`src/rtl/riscv_lsu.sv`:
```
// Load/store unit between a single-cycle RISC-V core and a word-wide data memory.
// Converts sized byte-address requests into aligned word transactions and extends load data.
module riscv_lsu #(
  parameter int unsigned TIMEOUT_CYCLES = 255
) (
  input  logic        clk_i,
  input  logic        rst_i,
  input  logic        core_req_i,
  input  logic        core_we_i,
  input  logic [2:0]  core_size_i,
  input  logic [31:0] core_addr_i,
  input  logic [31:0] core_wd_i,
  output logic [31:0] core_rd_o,
  output logic        core_stall_o,
  output logic        misaligned_o,
  output logic        bus_err_o,
  output logic        mem_req_o,
  output logic        mem_we_o,
  output logic [3:0]  mem_be_o,
  output logic [31:0] mem_addr_o,
  output logic [31:0] mem_wd_o,
  input  logic [31:0] mem_rd_i,
  input  logic        mem_ready_i
);

  localparam int unsigned CNT_W = 8;

  localparam logic [1:0] IDLE = 2'd0;
  localparam logic [1:0] BUSY = 2'd1;
  localparam logic [1:0] DONE = 2'd2;

  localparam logic [2:0] SZ_B  = 3'b000;
  localparam logic [2:0] SZ_H  = 3'b001;
  localparam logic [2:0] SZ_W  = 3'b010;
  localparam logic [2:0] SZ_BU = 3'b100;
  localparam logic [2:0] SZ_HU = 3'b101;

  logic [1:0]       state_q, state_d;
  logic [CNT_W-1:0] cnt_q;
  logic [31:0]      data_q;
  logic [2:0]       size_q;
  logic [1:0]       off_q;
  logic             req_c, legal_c, start_c, timeout_c;
  logic [3:0]       be_c;
  logic [31:0]      wd_c;
  logic [7:0]       byte_c;
  logic [15:0]      half_c;

  // Reset also masks the request so stall/misaligned collapse immediately.
  assign req_c = core_req_i & rst_i;

  // Legality, byte enables and lane replication for the incoming request.
  always_comb begin
    legal_c = 1'b0;
    be_c    = 4'b0000;
    wd_c    = core_wd_i;
    case (core_size_i)
      SZ_B, SZ_BU: begin
        legal_c = !(core_we_i && (core_size_i == SZ_BU));
        be_c    = 4'b0001 << core_addr_i[1:0];
        wd_c    = {4{core_wd_i[7:0]}};
      end
      SZ_H, SZ_HU: begin
        legal_c = !core_addr_i[0] && !(core_we_i && (core_size_i == SZ_HU));
        be_c    = 4'b0011 << core_addr_i[1:0];
        wd_c    = {2{core_wd_i[15:0]}};
      end
      SZ_W: begin
        legal_c = (core_addr_i[1:0] == 2'b00);
        be_c    = 4'b1111;
      end
      default: ;
    endcase
  end

  assign start_c   = (state_q == IDLE) && req_c && legal_c;
  assign timeout_c = (state_q == BUSY) && !mem_ready_i &&
                     (cnt_q == CNT_W'(TIMEOUT_CYCLES - 1));

  always_ff @(posedge clk_i or negedge rst_i) begin
    if (!rst_i) state_q <= IDLE;
    else        state_q <= state_d;
  end

  // Next state plus the combinational core handshake.
  always_comb begin
    state_d      = state_q;
    core_stall_o = 1'b0;
    misaligned_o = 1'b0;
    case (state_q)
      IDLE: begin
        if (req_c) begin
          if (legal_c) begin
            state_d      = BUSY;
            core_stall_o = 1'b1;
          end else begin
            misaligned_o = 1'b1;
          end
        end
      end
      BUSY: begin
        core_stall_o = 1'b1;
        if (mem_ready_i || timeout_c) state_d = DONE;
      end
      DONE:    state_d = IDLE;
      default: state_d = IDLE;
    endcase
  end

  // Latched request, memory-side outputs, wait counter and captured read word.
  always_ff @(posedge clk_i or negedge rst_i) begin
    if (!rst_i) begin
      mem_req_o  <= 1'b0;
      mem_we_o   <= 1'b0;
      mem_be_o   <= 4'b0000;
      mem_addr_o <= 32'h0;
      mem_wd_o   <= 32'h0;
      bus_err_o  <= 1'b0;
      size_q     <= 3'b000;
      off_q      <= 2'b00;
      cnt_q      <= '0;
      data_q     <= 32'h0;
    end else begin
      mem_req_o <= (state_d == BUSY);
      bus_err_o <= timeout_c;
      if (start_c) begin
        mem_we_o   <= core_we_i;
        mem_be_o   <= be_c;
        mem_addr_o <= {core_addr_i[31:2], 2'b00};
        mem_wd_o   <= wd_c;
        size_q     <= core_size_i;
        off_q      <= core_addr_i[1:0];
        cnt_q      <= '0;
      end else if (state_q == BUSY) begin
        if (mem_ready_i)    data_q <= mem_rd_i;
        else if (timeout_c) data_q <= 32'h0;
        else                cnt_q  <= cnt_q + CNT_W'(1);
      end
    end
  end

  assign byte_c = 8'(data_q >> {off_q, 3'b000});
  assign half_c = off_q[1] ? data_q[31:16] : data_q[15:0];

  // Lane extraction and extension; only presented during DONE.
  always_comb begin
    core_rd_o = 32'h0;
    if (state_q == DONE) begin
      case (size_q)
        SZ_B:    core_rd_o = {{24{byte_c[7]}}, byte_c};
        SZ_BU:   core_rd_o = {24'h0, byte_c};
        SZ_H:    core_rd_o = {{16{half_c[15]}}, half_c};
        SZ_HU:   core_rd_o = {16'h0, half_c};
        default: core_rd_o = data_q;
      endcase
    end
  end

endmodule

```
`config.mk`:
```
export PLATFORM = asap7
export DESIGN_NAME = riscv_lsu
export DESIGN_NICKNAME = d
export VERILOG_FILES = /design/src/rtl/riscv_lsu.sv
export SDC_FILE = /design/constraint.sdc
export NUM_CORES = 1
export LEC_CHECK = 0
export BUFFER_PORTS_ARGS = -buffer_cell BUFx4_ASAP7_75t_R
export CORE_MARGIN = 2.5
export CORE_UTILIZATION = 53
export CORNER = BC
export DETAILED_ROUTE_END_ITERATION = 16
export PLACE_DENSITY = 0.81
export SETUP_SLACK_MARGIN = 5.0
export SYNTH_ARGS = -nofsm -noshare
export SYNTH_HDL_FRONTEND = slang
export SYNTH_SLANG_ARGS = --single-unit
export TNS_END_PERCENT = 30
```
`constraint.sdc`:
```
# times in ps, capacitances in fF
create_clock -name clk_i -period 240 [get_ports clk_i]
set_input_delay 0 -clock clk_i [delete_from_list [all_inputs] [get_ports clk_i]]
set_output_delay 0 -clock clk_i [all_outputs]
set_load 2 [all_outputs]
```
* After elaboration in Yosys (flattened, before gate mapping)
Index checks and enable logic that the tools add are counted.
** Cells by class
- $add $sub $neg :: 1
- Shift operators :: 3
- Mux-type cells :: 22
- Reduce and logical (&&, ||, !) cells :: 22
- Equal/unequal tests :: 13
- Bitwise gates (word level) :: 2
** Operator list (number)
- 32-bit one-hot mux with 4 select lines :: 1
- 32-bit 2-to-1 mux :: 3
- 32-bit one-hot mux with 2 select lines :: 1
- 8-bit 2-to-1 mux :: 4
- 32-bit by 5-bit right shift with 8-bit output :: 1
- 16-bit 2-to-1 mux :: 1
- 3-bit equality test, second input constant :: 4
- 4-bit one-hot mux with 3 select lines :: 1
- 8-bit by 1-bit adder with 8-bit output, second input constant :: 1
- 8-bit equality test, second input constant :: 1
- 1-bit logical AND :: 7
- 3-bit by 1-bit equality test with 1-bit output, second input constant :: 2
- 3-bit logical NOT :: 2
- 2-bit 2-to-1 mux :: 3
- 3-bit AND reduction :: 2
- 1-bit 2-to-1 mux :: 5
- 2-bit by 1-bit equality test with 1-bit output, second input constant :: 2
- 1-bit logical NOT :: 4
- 2-bit logical NOT :: 2
- 2-bit one-hot mux with 2 select lines :: 1
- 2-bit nonzero test :: 2
- 2-bit OR reduction :: 2
- 1-bit by 2-bit << shifter with 4-bit output, first input constant :: 1
- 2-bit by 2-bit << shifter with 4-bit output, first input constant :: 1
- 9 further kinds :: 9
** Storage, ports and cells
- Output and inout bits :: 105
- Register bits after elaboration :: 116

* Logic depth before layout (Yosys ltp)
Gate-level depths: netlist of the first run.
- Depth after elaboration :: 9
- Depth in mapped cells :: 7
- Gate-level depth less buffers :: 4

* Worst setup path before layout of the first run
No wires, ideal clock.
- Kind :: reg2reg
- Start :: register cnt_q[3]
- End :: register cnt_q[5]
- Required time :: 225.4 ps
- Period minus slack after synthesis :: 181.6 ps
- Setup slack :: 58.4 ps
- Arrival time :: 167.0 ps
- Setup time :: 14.6 ps
- Stages on the path, launching flop included :: 6
- Path buffers :: 1
- Cells stage by stage :: DFFASRHQNx1 OR4x1 OR5x1 BUFx2 XOR2x2 AND2x2
** On the way
- Longest elaborated chain between the ends :: 5
** Ends and longest elaborated chain
- from (decl) :: line 39 : logic [CNT_W-1:0] cnt_q;
- from (signal assigned) :: line 137 : else cnt_q <= cnt_q + CNT_W'(1);
- 8-bit by 1-bit adder with 8-bit output :: line 137
- 8-bit 2-to-1 mux :: line 136 : else if (timeout_c) data_q <= 32'h0;
- 8-bit 2-to-1 mux :: line 135 : if (mem_ready_i) data_q <= mem_rd_i;
- 8-bit 2-to-1 mux :: line 134 : end else if (state_q == BUSY) begin
- 8-bit 2-to-1 mux :: line 126 : if (start_c) begin
Parallel ways exist; a longest one is shown, timed or not. The select of a mux whose other input is x is not followed.
A chain may end at the register's enable or synchronous reset.

* Final worst setup path of the first run
- Start :: register off_q[1]
- End :: output core_rd_o[22]
** On the way
- Longest elaborated chain between the ends :: 3
** Ends and longest elaborated chain
- from (decl) :: line 42 : logic [1:0] off_q;
- from (signal assigned) :: line 132 : off_q <= core_addr_i[1:0];
- 32-bit by 5-bit right shift with 8-bit output / 16-bit 2-to-1 mux (equally long branches) :: line 142, 143
- 32-bit one-hot mux with 4 select lines * :: line 149 : case (size_q)
- 32-bit 2-to-1 mux * :: line 148 : if (state_q == DONE) begin
- to (decl) :: line 13 : output logic [31:0] core_rd_o,
Every way passes the cells marked *; elsewhere a longest branch is shown, timed or not.

==> results of run 1 <==
report_power, final:
| part | total (mW) | internal (mW) | switching (mW) |
|---|---|---|---|
| logic | 1.72 | 0.953 | 0.764 |
| clock network | 0.961 | 0.628 | 0.334 |
| registers | 1.12 | 0.960 | 0.160 |
| total | 3.80 | 2.54 | 1.26 |
worst paths after layout:
| kind | endpoint | slack, ps | cells after the start |
|---|---|---|---|
| max | core_rd_o[22] | -6 | 7 |
| min | data_q[1]$_DFFE_PN0P_ | -1 | 5 |
| max reg2reg | data_q[19]$_DFFE_PN0P_ | 6 | 5 |
| min reg2reg | mem_wd_o[18]$_DFFE_PN0P_ | 40 | 1 |
| max in group asynchronous | data_q[4]$_DFFE_PN0P_ | 166 | 5 |
| min in group clk_i | mem_addr_o[26]$_DFFE_PN0P_ | 3 | 6 |
state kept, by name (all words and copies together) (netlist names):
| signal | cells |
|---|---|
| data_q | 32 |
| mem_wd_o | 32 |
| mem_addr_o | 30 |
| cnt_q | 8 |
| mem_be_o | 4 |
| size_q | 3 |
| off_q | 2 |
| state_q | 2 |
| bus_err_o | 1 |
| mem_we_o | 1 |
layout by cell type, fill, tap and decap left out, types with 2 or more instances in the layout:
cell type,n
TIELOx1,2
AO21x1,77
BUFx6f,17
AO32x1,42
OR4x1,3
BUFx2,399
BUFx4,187
OA21x2,92
TIEHIx1,115
AND4x1,2
DFFASRHQNx1,115
OAI21x1,11
OR5x1,2
NOR2x1,29
INVx3,4
OR2x2,2
NAND2x1,29
OR3x1,13
INVx1,130
AOI21x1,4
AND2x2,13
AO22x1,2
OA33x2,2
BUFx3,14
INVx4,2
OA211x2,21
BUFx12,5
BUFx10,17
NAND2x2,4
AND3x1,21
AOI22x1,12
BUFx4f,13
BUFx8,4
AO221x1,8
XOR2x2,2
repair_timing:
item                       in CTS  in global routing
resized for setup              34                 20
hold buffers                  224                172
gates cloned                    1                  2
setup buffers                   8                  5
pin swaps                       4                 10
setup endpoints to repair      33                 32
hold endpoints to repair      222                220
critical path: stages (launching register included):
cell and delay, ps:
DFFASRHQNx1 43, BUFx6f 17, BUFx6f 14, NAND2x2 6
OA211x2 30, OA211x2 35, OA21x2 24, BUFx6f 13
cell type report:
cell class | instances | area (sq um) | area share [%]
Clock inverter | 4 | 0.350 | 0.222
Clock buffer | 28 | 5.38 | 3.42
Multi-Input combinational cell | 397 | 40.6 | 25.8
Tie cell | 117 | 5.12 | 3.25
Tap cell | 96 | 2.80 | 1.78
Timing Repair Buffer | 629 | 53.6 | 34.1
Sequential cell | 115 | 43.6 | 27.7
Inverter | 133 | 5.90 | 3.75
layer usage:
layer  vias to the layer above  wire length (um)
M4                         211               731
M7                           -                 0
M5                           2               236
M6                           0                 0
M3                        1504              2100
M1                        3697                 -
M2                        5643              1050
metrics by stage:
step                      hold slack, ps  instance area, sq um  total power, mW  utilization [%]  worst slack (ps)
after global placement              21.8                   120             2.37             69.7              39.1
after global routing                1.62                   157             3.87             91.4             -9.28
after detailed placement            22.0                   120             2.39             69.7              35.4
after CTS                          -34.6                   144             3.57             83.4              1.59
after floorplan                    -16.9                  99.4             1.97                -              58.4
final                              -1.04                   157             3.80             91.4             -5.77
cells by family after synthesis:
family | synth area share (%)
flip-flops | 46.2
XOR/XNOR | 0.510
other | 0.0927
AND/OR/NAND/NOR | 11.4
buffers and inverters | 11.1
AO/OA/AOI/OAI | 30.7
==> metrics.md, run 1 <==
| Metric | Value |
|---|---|
| Failing checks | hold timing, setup timing |
| Core Footprint | 172 sq um |
| Final net count | 1514 |
| Count of different cell masters after synthesis | 31 |
| Crit end category | primary output |
| Clock-pin slew on the worst setup and hold paths | 11 ps |
| Number of DRC markers in iteration 0 | 347 |
| Ys async rst share | 100% |
| Fin. max-slew vios | 0 |
| Min Clock Period, post-route | 246 ps |
| Count leader, synth | INVx1 |
| Via count | 11100 |
| Gr usage total | 10.8% |
| Outcome | finished, violations left |
| H-tree depth | 4 |
| FF+latch count, synth | 115 |
| Crit path DAT | 246 ps |
| Synth Warn # | 1 |
| CTS Buf Count | 17 |
| Fillers | 475 |
| Maximum vdd drop | 0.00863 V |
| Post-Syn Area | 94.4 sq um |
| M4 usage | 6.52% |
| Pin count of the biggest net entering global routing | 116 |
| Hold WS | -1.04 ps |
| Share of cells above drive strength 1 | 56.6% |
| Seq/Total Area, Yosys | 46.2% |
| FMAX | 4070 MHz |
| Top cells by instance count after synthesis | 133 x INVx1, 115 x DFFASRHQNx1, 92 x OA21x2, 77 x AO21x1, 50 x BUFx2 |
| Syn_area_per_cell | 0.134 sq um |
| Tightest Pin Transition | 231 ps |
| Max cap viols | 0 |
| Startpoint Class | flop |
| Crit path from | off_q[1]$_DFFE_PN0P_ |
| Max Clock Skew | 4.15 ps |
| Number of remaining DRC errors | 0 |
| GPL Wtd Cong | 0.582 |
| IO Count | 209 |
| Final period utilization | 102% |
| Dominant cell type by area after synthesis | DFFASRHQNx1 |
| Max-slew headroom | 27.9% |
| Hold Vio Cnt, Final | 1 |
| Leakage | 85.9 nW |
| Port bufs | 206 |
| Most used routing layer | M2 |
| Die width | 18.3 um |
| Final std cells w/o fill | 1519 |
| Final WS setup | -5.77 ps |
| Power Dens Cells | 24100 nW/um^2 |
| Final HPWL DP | 2.00 mm |
| Worst EP required | 240 ps |
| M2 GRT Util | 21.6% |
| Syn-to-layout area delta | 66.6% |
| RSZ-0062 raised after global routing | yes |
| Routed len/inst | 2.71 um |
| TNS Setup | -43.4 ps |
| CTS tree | done |
| Height of the die | 18.3 um |
| Hold crit path type | in2async |
| Global route overflow | 0 |
| Total wire length | 4.12 mm |
| Clk sink count | 115 |
| Clock buffer depth | 2 |
| Vias in the first global route | 8579 |
| M3 Use GR | 21.4% |
| Initial cell density of the core | 54.8% |
| Clock Tree Root | BUFx4 |
| TritonRoute pass-1 iters | 4 |
| Ant. Diodes | 0 |
| Crit-path max FO | 8 |
| R2r startpoint | cnt_q[1]$_DFFE_PN0P_ |
| WS Path Type | reg2out |
| Row Count | 48 |
| Dpl cells | 1075 |
| Dominant synthesized flop cell | DFFASRHQNx1 |
| Die area | 337 sq um |
| Worst skew pair latency | 62 ps |
| ANT nets after route | 0 |
| Routed vias/inst | 7.28 |
| Final setup vio count | 17 |
| Cell count after synthesis | 707 |
| Area contributors post-synth | DFFASRHQNx1 46%, OA21x2 9.9%, AO21x1 7.1%, INVx1 6.2%, AO32x1 5.3% |
| Synth top area share | 46.2% |
| First-pass GRT wire length | 4.71 mm |
No activity file was read; power rests on OpenSTA's default activity.
==> run 2: changes to the inputs <==
Settings changed: PLACE_DENSITY 0.81 to 0.79.
==> metrics.md, run 2 (same netlist as run 1, synthesis figures left out) <==
| Metric | Value |
|---|---|
| Crit path DAT | 238 ps |
| Critical path's slowest cell | DFFASRHQNx1 |
| Final period utilization | 99.3% |
| Clock-pin slew on the worst setup and hold paths | 11 ps |
| Die area | 337 sq um |
| Fillers | 512 |
| Die width | 18.3 um |
| Initial cell density of the core | 54.8% |
| Most frequent cells in the layout | 393 x BUFx2, 184 x BUFx4, 130 x INVx1 |
| Number of remaining DRC errors | 0 |
| Leakage | 85.7 nW |
| Cell Int Power | 2.47 mW |
| Maximum vdd drop | 0.00856 V |
| Sequential power share | 30.2% |
| Startpoint Class | flop |
| First-pass GRT wire length | 4.69 mm |
| WS Path Type | reg2out |
| Dpl cells | 1079 |
| Clock Power Share | 24.0% |
| Max-slew headroom | -6.06% |
| Max Clock Skew | 3.11 ps |
| Outcome | finished, violations left |
| Crit-path max cell delay | 45 ps |
| ANT nets after route | 0 |
| Gr usage total | 10.8% |
| Via count | 10700 |
| CTS Buf Count | 17 |
| Clock Tree Root | BUFx4 |
| CTS tree | done |
| Ant. Diodes | 0 |
| Hold Vio Cnt, Final | 2 |
| Core Footprint | 172 sq um |
| Failing checks | hold timing, slew limit |
| Comb power frac | 45.7% |
| Vias in the first global route | 8596 |
| Crit-path max FO | 8 |
| Final setup vio count | 0 |
| Share of cells above drive strength 1 | 56.3% |
| Min Clock Period, post-route | 238 ps |
| Worst EP required | 240 ps |
| Power Dens Cells | 23600 nW/um^2 |
| Row Count | 48 |
| IO Count | 209 |
| Top flop regs | data_q x32, mem_wd_o x32, mem_addr_o x30 |
| Final std cells w/o fill | 1512 |
| Pin count of the biggest net entering global routing | 116 |
| H-tree depth | 4 |
| Critical path, cell by cell | BUFx6f, NAND2x1, OA211x2, OA211x2, OA21x2, BUFx4f |
| Sw Pwr | 1.23 mW |
| Clk sink count | 115 |
| GPL Wtd Cong | 0.565 |
| Routed len/inst | 2.62 um |
| Final HPWL DP | 2.03 mm |
| Tightest Pin Transition | 339 ps |
| Sw Ratio | 33.2% |
| Worst skew pair latency | 61 ps |
| Number of DRC markers in iteration 0 | 392 |
| Global route overflow | 0 |
| Hold WS | -4.06 ps |
| Register-to-register setup slack | 8 ps |
| TritonRoute pass-1 iters | 6 |
| Clock buffer depth | 2 |
| Final Cell Area | 157 sq um |
| Syn-to-layout area delta | 65.9% |
| Routed vias/inst | 7.09 |
| Placed Instance Area | 120 sq um |
| Max cap viols | 0 |
| Hold crit path type | in2async |
| Worst path most repeated cell | OA211x2 |
| Total wire length | 3.96 mm |
| Port bufs | 206 |
| Crit end category | primary output |
| Final net count | 1508 |
| Commonest non-fill, non-tap cell in the layout | BUFx2 |
| Final core area utilization | 90.9% |
| FMAX | 4190 MHz |
| Fin. max-slew vios | 30 |
| RSZ-0062 raised after global routing | yes |
| Height of the die | 18.3 um |
[run 2: area by class of cell]
class	count	area, sq um	share of cell area (%)
clock buffer	25	4.80	3.06
clock inverter	6	0.481	0.307
inverter	133	5.86	3.74
multi-input combinational	397	40.5	25.9
sequential	115	43.6	27.8
tap	96	2.80	1.79
tie	117	5.12	3.27
timing repair buffer	623	53.4	34.1
[run 2: through the flow]
step / setup TNS, ps / hold slack, ps / total power [mW] / setup WS, ps
after floorplan: 0 / -16.9 / 1.97 / 58.4
after detailed placement: 0 / 21.9 / 2.39 / 37.4
after global routing: -43.3 / 1.74 / 3.77 / -4.93
final: 0 / -4.06 / 3.70 / 1.57
after CTS: 0 / -33.9 / 3.51 / 4.57
after global placement: 0 / 21.8 / 2.38 / 38.6
[run 2: critical path, delay by kind of cell (launching register included)]
family                 cells  cell delay [ps]
AO/OA/AOI/OAI              3               87
flip-flops                 1               45
buffers and inverters      2               33
AND/OR/NAND/NOR            1                9
[run 2: final timing paths]
| check | startpoint | end | cells after the start |
|---|---|---|---|
| setup / recovery | off_q[1]$_DFFE_PN0P_ | core_rd_o[26] | 6 |
| hold / removal | rst_i | bus_err_o$_DFF_PN0_ | 5 |
| setup reg to reg | cnt_q[1]$_DFFE_PN0P_ | data_q[5]$_DFFE_PN0P_ | 5 |
| hold reg to reg | mem_be_o[0]$_DFFE_PN0P_ | mem_be_o[0]$_DFFE_PN0P_ | 1 |
| max in group asynchronous | rst_i | data_q[24]$_DFFE_PN0P_ | 5 |
| min in group clk_i | core_addr_i[13] | mem_addr_o[13]$_DFFE_PN0P_ | 6 |
[run 2: power by group through the flow]
stage | clock (mW) | sequential (mW) | combinational, mW
floorplan | 0 | 1.09 | 0.884
global placement | 0 | 1.12 | 1.26
detailed placement | 0 | 1.12 | 1.27
CTS | 0.882 | 1.10 | 1.53
global route | 0.908 | 1.12 | 1.74
finish | 0.889 | 1.12 | 1.69
[run 2: timing repair]
action                                 in CTS  in global routing
hold buffers                              229                162
pin swaps                                   4                 22
setup buffers                               8                  2
resized for setup                          12                 45
setup endpoints to repair                  33                 34
gates cloned                                1                  0
endpoints found under the hold margin     222                218
[run 2: metal layers]
metal	global-route usage, %	routed length, um	up-vias
M1	-	-	3684
M2	21.0	979	5468
M3	21.4	2040	1345
M4	6.24	681	216
M5	4.20	259	2
M6	0	0	0
M7	0	0	-
==> run 3: changes to the inputs <==
Settings changed: ABC_AREA from default to 1.
==> metrics.md, run 3 <==
| Metric | Value |
|---|---|
| Ant. Diodes | 0 |
| FF+latch count, synth | 115 |
| Hold Vio Cnt, Final | 0 |
| Dominant cell type by area after synthesis | DFFASRHQNx1 |
| Clk sink count | 115 |
| Post-Syn Area | 100 sq um |
| Via count | 9920 |
| Clock Tree Root | BUFx4 |
| Hold depth | 7 |
| Crit path DAT | 236 ps |
| Share of cells above drive strength 1 | 48.5% |
| Routed len/inst | 2.19 um |
| First-pass GRT wire length | 4.60 mm |
| Final net count | 1560 |
| Top cells by instance count after synthesis | 134 x INVx1, 115 x DFFASRHQNx1, 96 x OAI21x1, 93 x NAND2x1, 48 x AOI21x1 |
| Startpoint Class | flop |
| FMAX | 4230 MHz |
| Die area | 351 sq um |
| WS Path Type | reg2out |
| Dpl cells | 1147 |
| GPL Wtd Cong | 0.573 |
| TNS Setup | 0 ps |
| WP depth | 6 |
| Final std cells w/o fill | 1569 |
| Count of buffer and inverter cells on the critical path | 2 |
| Count leader, synth | INVx1 |
| Clock buffer depth | 2 |
| Final core area utilization | 88.2% |
| Tightest Pin Transition | 208 ps |
| Final Cell Area | 163 sq um |
| Fin. max-slew vios | 0 |
| Worst reg2reg path depth | 9 |
| Vias in the first global route | 8610 |
| Routed vias/inst | 6.32 |
| Crit-path max FO | 27 |
| Max-slew headroom | 34.9% |
| Gr usage total | 10.4% |
| Min Clock Period, post-route | 236 ps |
| Clock-pin slew on the worst setup and hold paths | 10 ps |
| Hold crit path type | in2reg |
| Count of different cell masters after synthesis | 28 |
| IO Count | 209 |
| Height of the die | 18.7 um |
| Global route overflow | 0 |
| H-tree depth | 4 |
| Total wire length | 3.44 mm |
| Hold WS | 0.971 ps |
| Number of remaining DRC errors | 0 |
| Final period utilization | 98.5% |
| Synth top area share | 43.6% |
| Worst skew pair latency | 62 ps |
| Synth Warn # | 1 |
| Die width | 18.7 um |
| Initial cell density of the core | 54.2% |
| Final setup vio count | 0 |
| Critical path's slowest cell | DFFASRHQNx1 |
| Port bufs | 206 |
| TritonRoute pass-1 iters | 4 |
| Power Dens Cells | 21300 nW/um^2 |
| Row Count | 50 |
| Placed Instance Area | 128 sq um |
| Maximum vdd drop | 0.00765 V |
| Number of DRC markers in iteration 0 | 217 |
| Critical path, cell by cell | BUFx5, NOR2x1, AO21x1, AOI22x1, AOI21x1, BUFx4 |
| Core Footprint | 184 sq um |
| Top flop regs | data_q x32, mem_wd_o x32, mem_addr_o x30 |
| Leakage | 90.7 nW |
| CTS Buf Count | 17 |
| Dominant synthesized flop cell | DFFASRHQNx1 |
| Area contributors post-synth | DFFASRHQNx1 44%, OAI21x1 11%, NAND2x1 8.1%, INVx1 5.9%, AOI21x1 5.6% |
| Final HPWL DP | 2.07 mm |
| Syn-to-layout area delta | 62.6% |
| Max Clock Skew | 4.36 ps |
| Most frequent cells in the layout | 368 x BUFx2, 190 x BUFx4, 132 x INVx1 |
| Seq/Total Area, Yosys | 43.6% |
| Max cap viols | 0 |
| Cell count after synthesis | 746 |
| RSZ-0062 raised after global routing | yes |
| Syn_area_per_cell | 0.134 sq um |
| ANT nets after route | 0 |
| Commonest non-fill, non-tap cell in the layout | BUFx2 |
| Worst path top cell family by delay | buffers and inverters |
| Outcome | finished clean |
| Worst EP required | 240 ps |
| Crit-path max cell delay | 51 ps |
| Ys async rst share | 100% |
| CTS tree | done |
| Pin count of the biggest net entering global routing | 116 |
| Crit end category | primary output |
-- run 3: report_power, final --
| part | switching (mW) | internal, mW |
|---|---|---|
| sequential | 0.221 | 0.933 |
| clock | 0.321 | 0.534 |
| combinational | 0.698 | 0.763 |
| total | 1.24 | 2.23 |
-- run 3: worst min-delay path, cell delays in order --
cell and delay [ps]:
BUFx2 10, BUFx4 17, BUFx2 13, INVx1 5
BUFx2 11, OR4x1 12, OAI21x1 5
-- run 3: layout make-up --
class / instances / area (sq um)
Tie cell: 117 / 5.12
Fill cell: 663 / 21.8
Tap cell: 100 / 2.92
Clock inverter: 7 / 0.539
Multi-Input combinational cell: 446 / 46.4
Inverter: 137 / 6.11
Timing Repair Buffer: 622 / 53.4
Clock buffer: 25 / 4.58
Sequential cell: 115 / 43.6
-- run 3: through the flow --
stage | power, mW | setup WS [ps]
6_report | 3.47 | 3.52
5_1_grt | 3.57 | -5.96
4_1_cts | 3.37 | 0.631
3_5_place_dp | 2.30 | 33.7
3_3_place_gp | 2.29 | 38.0
2_1_floorplan | 1.88 | 47.6
-- run 3: routing by layer --
metal	GRT usage [%]	share of wire [%]	wire length (um)
M6	0	0	0
M3	21.1	51	1750
M2	19.7	29	998
M5	3.84	5.3	182
M4	6.31	15	503
M7	0	0	0
-- run 3: worst paths after layout --
kind / start / end / slack, ps
max: off_q[1]$_DFFE_PN0P_ / core_rd_o[10] / 4
min: mem_rd_i[22] / data_q[22]$_DFFE_PN0P_ / 1
max reg2reg: state_q[0]$_DFF_PN0_ / mem_addr_o[7]$_DFFE_PN0P_ / 16
min reg2reg: data_q[15]$_DFFE_PN0P_ / data_q[15]$_DFFE_PN0P_ / 39
max in group asynchronous: rst_i / cnt_q[6]$_DFFE_PN0P_ / 177
min in group asynchronous: rst_i / mem_wd_o[10]$_DFFE_PN0P_ / 9
-- run 3: cells by family after synthesis --
group           count (synthesis)  synth area share, %
compound gates                210                 24.3
buf+inv                       183                 10.0
flops                         115                 43.6
other cells                     2               0.0875
simple gates                  236                 22.0
-- run 3: timing repair --
| item | in CTS | in global routing |
|---|---|---|
| cloned | 1 | 0 |
| gates resized for setup | 20 | 11 |
| setup buffers | 16 | 8 |
| endpoints found under the hold margin | 226 | 120 |
| endpoints found under the setup margin | 33 | 33 |
| hold buffers | 243 | 122 |
| pin swaps | 3 | 2 |
